===== src/rtl/bpsk_symbol_demod.sv =====
// BPSK symbol demodulator: after preamble lock, correlates each carrier-period window of
// sign samples against the reference pattern, decides bits by majority, and frames them into words.
module bpsk_symbol_demod #(
  parameter int WAVELENGTH  = 8,
  parameter int DATA_WIDTH  = 8,
  parameter int FRAME_WORDS = 4
) (
  input  logic                  clk,
  input  logic                  reset,
  input  logic                  signal,
  input  logic                  sync_done,
  output logic [DATA_WIDTH-1:0] data_out,
  output logic                  data_valid,
  input  logic                  data_ready,
  output logic                  frame_end,
  output logic                  overrun,
  output logic                  busy
);

  localparam int PW = (WAVELENGTH > 1) ? $clog2(WAVELENGTH) : 1;
  localparam int AW = $clog2(WAVELENGTH + 1);
  localparam int BW = (DATA_WIDTH > 1) ? $clog2(DATA_WIDTH) : 1;
  localparam int FW = (FRAME_WORDS > 1) ? $clog2(FRAME_WORDS) : 1;

  localparam logic [0:0] HUNT    = 1'b0;
  localparam logic [0:0] RECEIVE = 1'b1;

  localparam logic [PW-1:0] LAST_PHASE = PW'(WAVELENGTH - 1);
  localparam logic [PW-1:0] HALF_PHASE = PW'(WAVELENGTH / 2);
  localparam logic [AW:0]   WAVE_LEN   = (AW + 1)'(WAVELENGTH);
  localparam logic [BW-1:0] LAST_BIT   = BW'(DATA_WIDTH - 1);
  localparam logic [FW-1:0] LAST_WORD  = FW'(FRAME_WORDS - 1);

  logic [0:0]            state;
  logic [PW-1:0]         phase;
  logic [AW-1:0]         agree;
  logic [BW-1:0]         bit_cnt;
  logic [FW-1:0]         word_cnt;
  logic [DATA_WIDTH-2:0] shreg;

  logic                  ref_sign;
  logic [AW-1:0]         agree_next;
  logic                  sym_bit;
  logic [DATA_WIDTH-1:0] word;
  logic                  word_end;
  logic                  load;

  // Agreement includes the current sample, so the decision covers the full window.
  always_comb begin
    ref_sign   = (phase < HALF_PHASE);
    agree_next = agree + AW'(signal == ref_sign);
    sym_bit    = ({agree_next, 1'b0} > WAVE_LEN);
    word       = {shreg, sym_bit};
    word_end   = (state == RECEIVE) && (phase == LAST_PHASE) && (bit_cnt == LAST_BIT);
    load       = word_end && (!data_valid || data_ready);
  end

  assign busy = (state == RECEIVE);

  always_ff @(posedge clk or posedge reset) begin
    if (reset) begin
      state      <= HUNT;
      phase      <= '0;
      agree      <= '0;
      bit_cnt    <= '0;
      word_cnt   <= '0;
      shreg      <= '0;
      data_out   <= '0;
      data_valid <= 1'b0;
      frame_end  <= 1'b0;
      overrun    <= 1'b0;
    end else begin
      frame_end <= 1'b0;
      if (load) begin
        data_out   <= word;
        data_valid <= 1'b1;
      end else if (data_valid && data_ready) begin
        data_valid <= 1'b0;
      end
      if (word_end && !load) begin
        overrun <= 1'b1;
      end

      case (state)
        HUNT: begin
          if (sync_done) begin
            state    <= RECEIVE;
            phase    <= '0;
            agree    <= '0;
            bit_cnt  <= '0;
            word_cnt <= '0;
          end
        end
        RECEIVE: begin
          if (phase == LAST_PHASE) begin
            phase <= '0;
            agree <= '0;
            shreg <= word[DATA_WIDTH-2:0];
            if (bit_cnt == LAST_BIT) begin
              bit_cnt  <= '0;
              word_cnt <= word_cnt + FW'(1);
              // frame_end only marks a frame whose final word actually reached data_out.
              if (word_cnt == LAST_WORD) begin
                state     <= HUNT;
                word_cnt  <= '0;
                frame_end <= load;
              end
            end else begin
              bit_cnt <= bit_cnt + BW'(1);
            end
          end else begin
            phase <= phase + PW'(1);
            agree <= agree_next;
          end
        end
        default: state <= HUNT;
      endcase
    end
  end

endmodule


===== config.mk =====
export PLATFORM = asap7
export DESIGN_NAME = bpsk_symbol_demod
export DESIGN_NICKNAME = d
export VERILOG_FILES = /design/src/rtl/bpsk_symbol_demod.sv
export SDC_FILE = /design/constraint.sdc
export NUM_CORES = 1
export LEC_CHECK = 0
export ABC_AREA = 1
export BUFFER_PORTS_ARGS = -buffer_cell BUFx4_ASAP7_75t_R
export CAP_MARGIN = 20
export CORE_AREA = 1.2 1.2 9.4 9.6
export CORNER = BC
export DETAILED_ROUTE_END_ITERATION = 10
export DIE_AREA = 0 0 10.6 10.8
export MAX_ROUTING_LAYER = M5
export PLACE_DENSITY = 0.63
export RECOVER_POWER = 25
export SLEW_MARGIN = 20
export SYNTH_ARGS = -nofsm -noshare
export SYNTH_HDL_FRONTEND = slang
export SYNTH_SLANG_ARGS = --single-unit

===== constraint.sdc =====
# times in ps, capacitances in fF
create_clock -name clk -period 400 [get_ports clk]
set_input_delay 100 -clock clk [delete_from_list [all_inputs] [get_ports clk]]
set_output_delay 100 -clock clk [all_outputs]
set_load 5 [all_outputs]

==> summary.md, run 1 <==
| Metric | Value |
|---|---|
| Rel. slew slack | `0.393` |
| Drt drc | `0` |
| First-pass DRT Iterations | `2` |
| GRT Residual Overflow | `0` |
| Startpoint types | `register` |
| Via count | `1327` |
| WHS | `39.6 ps` |
| Worst path slowest cell | `DFFASRHQNx1` |
| Die ar. | `114 um2` |
| Global-route wire length before repair | `~570 um` |
| Final worst path period need | `260 ps` |
| Peak VDD IR | `between 2 and 3 mV` |
| Synthesis-to-layout area growth | `21.9%` |
| Final Max Tran Viols | `0` |
| Total global routing track utilization | `0.0513` |
| Rows | `30` |
| Die H | `around 11 um` |
| Maxcap violations | `0` |
| Worst-path clk slew | `20 ps` |
| M2 WL | `133 um` |
| # resized after CTS | `0` |
| Design Area, Final | `27.7 um2` |
| Post-DP Area | `27.0 um2` |
| Syn. warnings | `1` |
| Worst Path Required | `300 ps` |
| Worst-case clock buffer depth | `2` |
| # clock sinks | `31` |
| DIE WIDTH | `between 10 and 15 um` |
| Syn Std Cell Area | `22.8 um2` |
| Worst path cell trace | `INVx1 > BUFx4` |
| DRT iter0 DRCs | `46` |
| DR vias/cell | `approximately 5` |
| # IOs | `17` |
| RSZ-0062 raised after global routing | `no` |
| Gp weighted congestion | `roughly 0.53` |
| Share of cells above drive strength 1 | `0.243` |
| Worst hold path type | `reg -> reg` |
| Mean Syn Cell Area | `0.146 um2` |
| CTS Hold Buffers Added | `0` |
| M4 wire length | `21 um` |
| PortBufs | `16` |
| Period utilization | `0.649` |
| Actual slew at the worst max-slew pin | `194 ps` |
| CP Buf/Inv Count | `2` |
| Setup TNS | `0 ps` |
| Detailed Route WL | `322 um` |
| Final non-filler cell total | `between 200 and 300` |
| Vias in the first global route | `roughly 1300` |
| Critical Path Fanout Max | `7` |
| Num CTS Buffers | `5` |
| Asr flop ratio synth | `1.00` |
| Crit end category | `output pin` |
| CTS tree | `done` |
| Largest incremental delay on the critical path | `65 ps` |
| Clock root buffer | `BUFx2` |
| Fmax | `3.85 GHz` |
| Synth Register Bits | `31` |
| Status | `complete, no violations` |
| Final Skew | `2.77 ps` |
| Register area share after synthesis | `0.516` |
| Arrival @ worst endpoint | `160 ps` |
| Core footprint | `66.0 um2` |
| Pwr/cell area | `between 20000 and 25000 mW/mm2` |
| Most common flop cell mapped by yosys | `DFFASRHQNx1` |
| NumNets Final | `roughly 210` |
| DP Wirelength | `236 um` |
| H-tree lvl count | `2` |
| Antenna Cells | `0` |
| Post-CTS Setup Repair Bufs | `0` |
| Largest net degree at the start of global routing | `32` |
| Synth unique cells | `26` |
| Final setup vio count | `0` |
| Routed WL per cell | `1.21 um` |
| CP delay by family, top | `flip-flops` |
| P_leak | `0.0123 uW` |
| Final hold vios | `0` |
| Clock Latency Late Sink | `36 ps` |
| Initial core utilization | `0.345` |
| Synth Instances | `156` |
| ANT nets after route | `0` |
| Crit Path Class | `reg -> out` |
| Wire length on M3 | `156 um` |
| Placed cells | `~260` |
==> synth_stat cells, types with 2 or more instances <==
cell type,n,share of area
INVx1,32,0.061
DFFASRHQNx1,31,0.52
NOR2x1,21,0.081
AO21x1,12,0.046
NAND2x1,12,0.046
AO21x2,7,0.031
AOI21x1,4,0.020
OA21x2,4,0.018
OAI21x1,4,0.020
AND2x2,3,0.012
AND3x1,3,0.012
AO32x1,3,0.015
NAND2x2,3,0.019
XOR2x2,3,0.021
NAND3x1,2,0.014
NOR2x2,2,0.013
==> placed cells by master (no fill, tap or decap) <==
master and instances:
NAND3x1 2, BUFx4 16, BUFx12 1, NAND2x1 12, INVx3 1, NOR2x1 21
DFFASRHQNx1 31, AO32x1 3, AO21x2 7, AOI21x1 4, BUFx8 1, INVx2 1
XOR2x2 3, OA22x2 1, AND3x1 3, AO21x1 12, AND2x2 3, BUFx2 5
TIEHIx1 31, OA21x2 4, OAI21x1 4, NOR3x1 1, NOR2x2 2, INVx1 32
XNOR2x2 1, INVx4 1, NAND2x2 3
==> power breakdown <==
| group | internal (uW) | switching (uW) |
|---|---|---|
| combinational | 136 | 162 |
| sequential | 182 | 42.8 |
| clock | 44.8 | 38.1 |
==> layout make-up <==
type                            instances  area (um2)
Clock buffer                            7       0.773
Fill cell                             360        38.3
Inverter                               35        1.62
Multi-Input combinational cell         86        8.86
Sequential cell                        31        11.8
Tap cell                               60        1.75
Tie cell                               31        1.36
Timing Repair Buffer                   16        1.63
==> worst paths after layout <==
path	slack (ps)	end	startpoint	cells past startpoint
setup / recovery	140	busy	busy	2
hold / removal	40	bit_cnt[2]	bit_cnt[2]	1
setup reg to reg	181	data_out[1]	phase[0]	9
hold reg to reg	40	bit_cnt[2]	bit_cnt[2]	1
max in group asynchronous	253	bit_cnt[1]	reset	2
min in group asynchronous	114	data_out[7]	reset	2
==> per-layer routing <==
layer / up-vias / global-route usage / share of wire
M3: 43 / 0.0766 / 0.48
M4: 15 / 0.0174 / 0.065
M6: 0 / - / 0
M5: 0 / 0.0142 / 0.031
M1: 544 / - / -
M2: 725 / 0.0849 / 0.41
M7: - / - / 0
==> logic make-up after synthesis <==
| group | count (synthesis) | synth area share |
|---|---|---|
| and+or+nand+nor | 47 | 0.203 |
| other | 1 | 0.00192 |
| DFF | 31 | 0.516 |
| buffers and inverters | 38 | 0.0922 |
| AOI/OAI and AO/OA | 35 | 0.158 |
| xor gates and xnor gates | 4 | 0.0282 |
==> flip-flops by register name (all words and copies together) (netlist names), 2 cells and up <==
name,flops
agree,4
bit_cnt,3
data_out,8
phase,3
shreg,7
word_cnt,2
==> worst reg2reg max path, delay by kind of cell (launching register included) <==
kind	cells	stage delay [ps]
AO/OA/AOI/OAI	1	14
buffers and inverters	2	25
flip-flops	1	52
AND/OR/NAND/NOR	6	116
==> through the flow <==
stage / util / setup WS (ps) / total power (uW)
after detailed placement: 0.408 / 162 / 529
after floorplan: - / 187 / 483
final: 0.420 / 140 / 606
after CTS: 0.420 / 138 / 610
after global routing: 0.420 / 130 / 632
after global placement: 0.408 / 164 / 527
Note: power is estimated with default switching activity, not from simulation.
==> run 2, diff against run 1 <==
==> constraint.sdc (replaced) <==
# times in ps, capacitances in fF
create_clock -name clk -period 250 [get_ports clk]
set_input_delay 62.5 -clock clk [delete_from_list [all_inputs] [get_ports clk]]
set_output_delay 62.5 -clock clk [all_outputs]
set_load 5 [all_outputs]
==> summary.md, run 2 (synthesized netlist as in run 1, its figures left out) <==
| Metric | Value |
|---|---|
| Status | `complete, no violations` |
| Worst-path clk slew | `21 ps` |
| Routed WL per cell | `1.23 um` |
| Antenna Cells | `0` |
| WHS | `39.2 ps` |
| Post-DP Area | `27.1 um2` |
| Final Max Tran Viols | `0` |
| Num CTS Buffers | `5` |
| Worst path cell trace | `INVx1 > BUFx4` |
| DR top layer | `M5` |
| RSZ-0062 raised after global routing | `no` |
| Die H | `10.8 um` |
| CP Buf/Inv Count | `2` |
| Final hold vios | `0` |
| Core footprint | `66.0 um2` |
| Fmax | `4.41 GHz` |
| DIE WIDTH | `10.6 um` |
| M2 WL | `131 um` |
| Rel. slew slack | `0.683` |
| Vias in the first global route | `1275` |
| Most frequent cells in the layout | `32 x INVx1, 31 x DFFASRHQNx1, 31 x TIEHIx1, 21 x NOR2x1, 16 x BUFx4` |
| Pwr/cell area | `about 35000 mW/mm2` |
| Die ar. | `114 um2` |
| DP Wirelength | `245 um` |
| Final setup vio count | `0` |
| Worst path slowest cell | `DFFASRHQNx1` |
| Critical R2R Capture | `word_cnt[1]` |
| Worst-case clock buffer depth | `2` |
| Maxcap violations | `0` |
| Gp weighted congestion | `0.544` |
| Clock Latency Late Sink | `37 ps` |
| Hold EP | `bit_cnt[2]` |
| CTS Hold Buffers Added | `0` |
| Period utilization | `0.906` |
| R2r setup slk | `between 50 and 60 ps` |
| Rows | `30` |
| Actual slew at the worst max-slew pin | `around 100 ps` |
| DRT iter0 DRCs | `41` |
| Largest incremental delay on the critical path | `66 ps` |
| Hold path depth | `1` |
| Reg with most FFs | `data_out` |
| Detailed Route WL | `roughly 330 um` |
| Biggest regs | `data_out: 8 flops, shreg: 7 flops, agree: 4 flops` |
| Initial core utilization | `0.345` |
| Final Skew | `2.64 ps` |
| Worst hold path type | `reg -> reg` |
| Via count | `1392` |
| Final worst path period need | `227 ps` |
| Most common cell after layout, fill and taps aside | `INVx1` |
| NumNets Final | `213` |
| Share of cells above drive strength 1 | `0.254` |
| RR Startpoint | `phase[0]` |
| Hold path startpoint | `bit_cnt[2]` |
| Total global routing track utilization | `0.0523` |
| Clock root buffer | `BUFx2` |
| Max reg flops | `8` |
| Worst Path Required | `around 190 ps` |
| Setup TNS | `0 ps` |
| GRT Residual Overflow | `0` |
| # resized after CTS | `0` |
| Worst reg2reg path depth | `9` |
| Startpoint types | `register` |
| Global-route wire length before repair | `579 um` |
| # IOs | `17` |
| CP delay by family, top | `flip-flops` |
| ANT nets after route | `0` |
| Peak VDD IR | `5.33 mV` |
| P_leak | `~0.013 uW` |
| # clock sinks | `31` |
| M4 wire length | `26 um` |
| Critical Path Fanout Max | `7` |
| CTS tree | `done` |
| Largest net degree at the start of global routing | `32` |
| Design Area, Final | `~28 um2` |
| Crit end category | `output pin` |
| Wire length on M3 | `155 um` |
| Post-CTS Setup Repair Bufs | `0` |
| H-tree lvl count | `2` |
| Drt drc | `0` |
| Crit Path Class | `reg -> out` |
| First-pass DRT Iterations | `2` |
| PortBufs | `16` |
| DR vias/cell | `5.17` |
| Arrival @ worst endpoint | `164 ps` |
| Synthesis-to-layout area growth | `22.9%` |
-- run 2: cell types whose count changed in the layout (fill, tap and decap cells not counted), sizes merged --
cell	before	now
BUF	23	25
INV	35	36
-- run 2: area by class of cell --
cell class | instances | area [um2]
Clock buffer | 7 | 0.773
Sequential cell | 31 | 11.8
Multi-Input combinational cell | 86 | 8.86
Clock inverter | 1 | 0.0729
Tie cell | 31 | 1.36
Tap cell | 60 | 1.75
Inverter | 35 | 1.62
Fill cell | 351 | 38.1
Timing Repair Buffer | 18 | 1.79
-- run 2: layer usage --
| layer | global-route usage | vias up |
|---|---|---|
| M7 | - | - |
| M6 | - | 0 |
| M5 | 0.0187 | 0 |
| M4 | 0.0188 | 15 |
| M3 | 0.0750 | 42 |
| M2 | 0.0855 | 786 |
| M1 | - | 549 |
-- run 2: worst max path at each step --
| stage | from | endpoint | slack [ps] | cells past startpoint |
|---|---|---|---|---|
| 2_1_floorplan | phase[0] | data_out[6] | 61 | 10 |
| 3_3_place_gp | signal | data_out[0] | 51 | 7 |
| 4_1_cts | busy | busy | 20 | 2 |
| 3_5_place_dp | signal | data_out[0] | 51 | 7 |
| 6_report | busy | busy | 23 | 2 |
| 5_1_grt | busy | busy | 15 | 2 |
-- run 2: where the power goes --
group	total, uW	internal (uW)	switching, uW
sequential	358	291	67.3
clock	140	73.7	66.0
combinational	483	220	263
-- run 2: through the flow --
step	setup slack (ps)	power (uW)	util	instances
4_1_cts	20.1	988	0.424	269
3_5_place_dp	50.5	850	0.411	261
3_3_place_gp	51.3	847	0.411	261
2_1_floorplan	60.6	772	-	186
5_1_grt	15.3	1020	0.424	269
6_report	23.4	981	0.424	269
==> run 3, diff against run 2 <==
--- a/config.mk
+++ b/config.mk
@@ -10,6 +10,7 @@
 export CAP_MARGIN = 20
 export CORE_AREA = 1.2 1.2 9.4 9.6
 export CORNER = BC
+export CTS_BUF_LIST = BUFx4_ASAP7_75t_R
 export DETAILED_ROUTE_END_ITERATION = 10
 export DIE_AREA = 0 0 10.6 10.8
 export MAX_ROUTING_LAYER = M5
==> summary.md, run 3 (synthesized netlist as in run 1, its figures left out) <==
| Metric | Value |
|---|---|
| Status | `complete, no violations` |
| DR vias/cell | `5.23` |
| Initial core utilization | `0.345` |
| NumNets Final | `~210` |
| Clock root buffer | `BUFx4` |
| CP Buf/Inv Count | `2` |
| Multi-input combinational cell area | `around 8.9 um2` |
| Reg with most FFs | `data_out` |
| # IOs | `17` |
| Period utilization | `0.911` |
| Worst reg2reg path depth | `9` |
| P_sw | `397 uW` |
| Hold path depth | `1` |
| Peak VDD IR | `roughly 5.3 mV` |
| Hold path startpoint | `bit_cnt[2]` |
| Die H | `10.8 um` |
| Critical R2R Capture | `word_cnt[1]` |
| Worst Path Required | `188 ps` |
| Crit path launch | `busy` |
| RR Startpoint | `phase[0]` |
| DP Wirelength | `245 um` |
| Clock Latency Late Sink | `about 40 ps` |
| CP delay by family, top | `flip-flops` |
| Core footprint | `66.0 um2` |
| Fmax | `4.39 GHz` |
| GRT Residual Overflow | `0` |
| Final worst path period need | `228 ps` |
| Worst path slowest cell | `DFFASRHQNx1` |
| Final Skew | `between 2 and 2.5 ps` |
| Reg area | `around 12 um2` |
| Final hold vios | `0` |
| Num CTS Buffers | `5` |
| # clock sinks | `31` |
| Crit end category | `output pin` |
| Comb pwr share | `0.502` |
| Total global routing track utilization | `0.0520` |
| RSZ-0062 raised after global routing | `no` |
| First-pass DRT Iterations | `2` |
| ANT nets after route | `0` |
| H-tree lvl count | `2` |
| Synthesis-to-layout area growth | `22.3%` |
| Rel. slew slack | `0.683` |
| Routed WL per cell | `1.23 um` |
| Arrival @ worst endpoint | `~170 ps` |
| Gp weighted congestion | `0.544` |
| Biggest regs | `data_out: 8 flops, shreg: 7 flops, agree: 4 flops` |
| Setup TNS | `0 ps` |
| Seq pwr share | `0.374` |
| Crit Path Class | `reg -> out` |
| Worst-path clk slew | `15 ps` |
| Startpoint types | `register` |
| Largest incremental delay on the critical path | `65 ps` |
| P_leak | `0.0123 uW` |
| Worst-case clock buffer depth | `2` |
| Largest net degree at the start of global routing | `32` |
| DRT iter0 DRCs | `between 40 and 50` |
| Clk pwr share | `0.124` |
| CTS Hold Buffers Added | `0` |
| Vias in the first global route | `1277` |
| Wire length on M3 | `155 um` |
| Most frequent cells in the layout | `32 x INVx1, 31 x DFFASRHQNx1, 31 x TIEHIx1, 21 x NOR2x1, 21 x BUFx4` |
| Die ar. | `between 100 and 150 um2` |
| Most common cell after layout, fill and taps aside | `INVx1` |
| # resized after CTS | `0` |
| Fillers | `356` |
| Max reg flops | `8` |
| Maxcap violations | `0` |
| Final Util | `0.421` |
| Pwr/cell area | `about 35000 mW/mm2` |
| Critical Path Fanout Max | `7` |
| Via count | `1406` |
| DR top layer | `M5` |
| M4 wire length | `27 um` |
| DIE WIDTH | `between 10 and 15 um` |
| Global-route wire length before repair | `579 um` |
| Int Pwr | `565 uW` |
| CTS tree | `done` |
| Actual slew at the worst max-slew pin | `101 ps` |
| PortBufs | `16` |
| Worst path cell trace | `INVx1 > BUFx4` |
| Final setup vio count | `0` |
| R2r setup slk | `53 ps` |
| Sw frac | `0.413` |
| Share of cells above drive strength 1 | `0.254` |
| Detailed Route WL | `330 um` |
| M2 WL | `131 um` |
| Post-CTS Setup Repair Bufs | `0` |
| Final Max Tran Viols | `0` |
| Antenna Cells | `0` |
| Drt drc | `0` |
| Worst hold path type | `reg -> reg` |
| Rows | `30` |
| Hold EP | `bit_cnt[2]` |
==> run 3: layer usage <==
layer,GRT usage,vias to the layer above
M4,0.0188,16
M7,-,-
M1,-,549
M2,0.0858,794
M5,0.0176,0
M3,0.0747,47
M6,-,0
==> run 3: power groups by stage <==
| stage | Clock (uW) | Combinational (uW) | Sequential [uW] |
|---|---|---|---|
| finish | 120 | 483 | 359 |
| global route | 128 | 508 | 366 |
| CTS | 122 | 486 | 360 |
| detailed placement | 0 | 485 | 365 |
| global placement | 0 | 483 | 364 |
| floorplan | 0 | 415 | 357 |
==> run 3: cell type report <==
type / instances / area share
Sequential cell: 31 / 0.422
Multi-Input combinational cell: 86 / 0.318
Timing Repair Buffer: 18 / 0.0644
Tap cell: 60 / 0.0629
Inverter: 35 / 0.0581
Tie cell: 31 / 0.0487
Clock buffer: 5 / 0.0183
Clock inverter: 3 / 0.00681
==> run 3: worst max-delay path by stage <==
stage | endpoint | slack, ps | cells past startpoint
final | busy | 22 | 2
after global routing | busy | 15 | 2
after global placement | data_out[0] | 51 | 7
after CTS | busy | 19 | 2
after floorplan | data_out[6] | 61 | 10
after detailed placement | data_out[0] | 51 | 7
==> run 3: per-stage QoR <==
stage / total power (uW) / worst slack, ps / hold slack [ps] / std cells / area [um2]
floorplan: 772 / 60.6 / 38.2 / 186 / 24.1
global placement: 847 / 51.3 / 39.1 / 261 / 27.1
detailed placement: 850 / 50.5 / 39.5 / 261 / 27.1
CTS: 968 / 19.1 / 39.7 / 269 / 27.8
global route: 1000 / 15.5 / 40.8 / 269 / 27.8
finish: 962 / 22.2 / 39.6 / 269 / 27.8
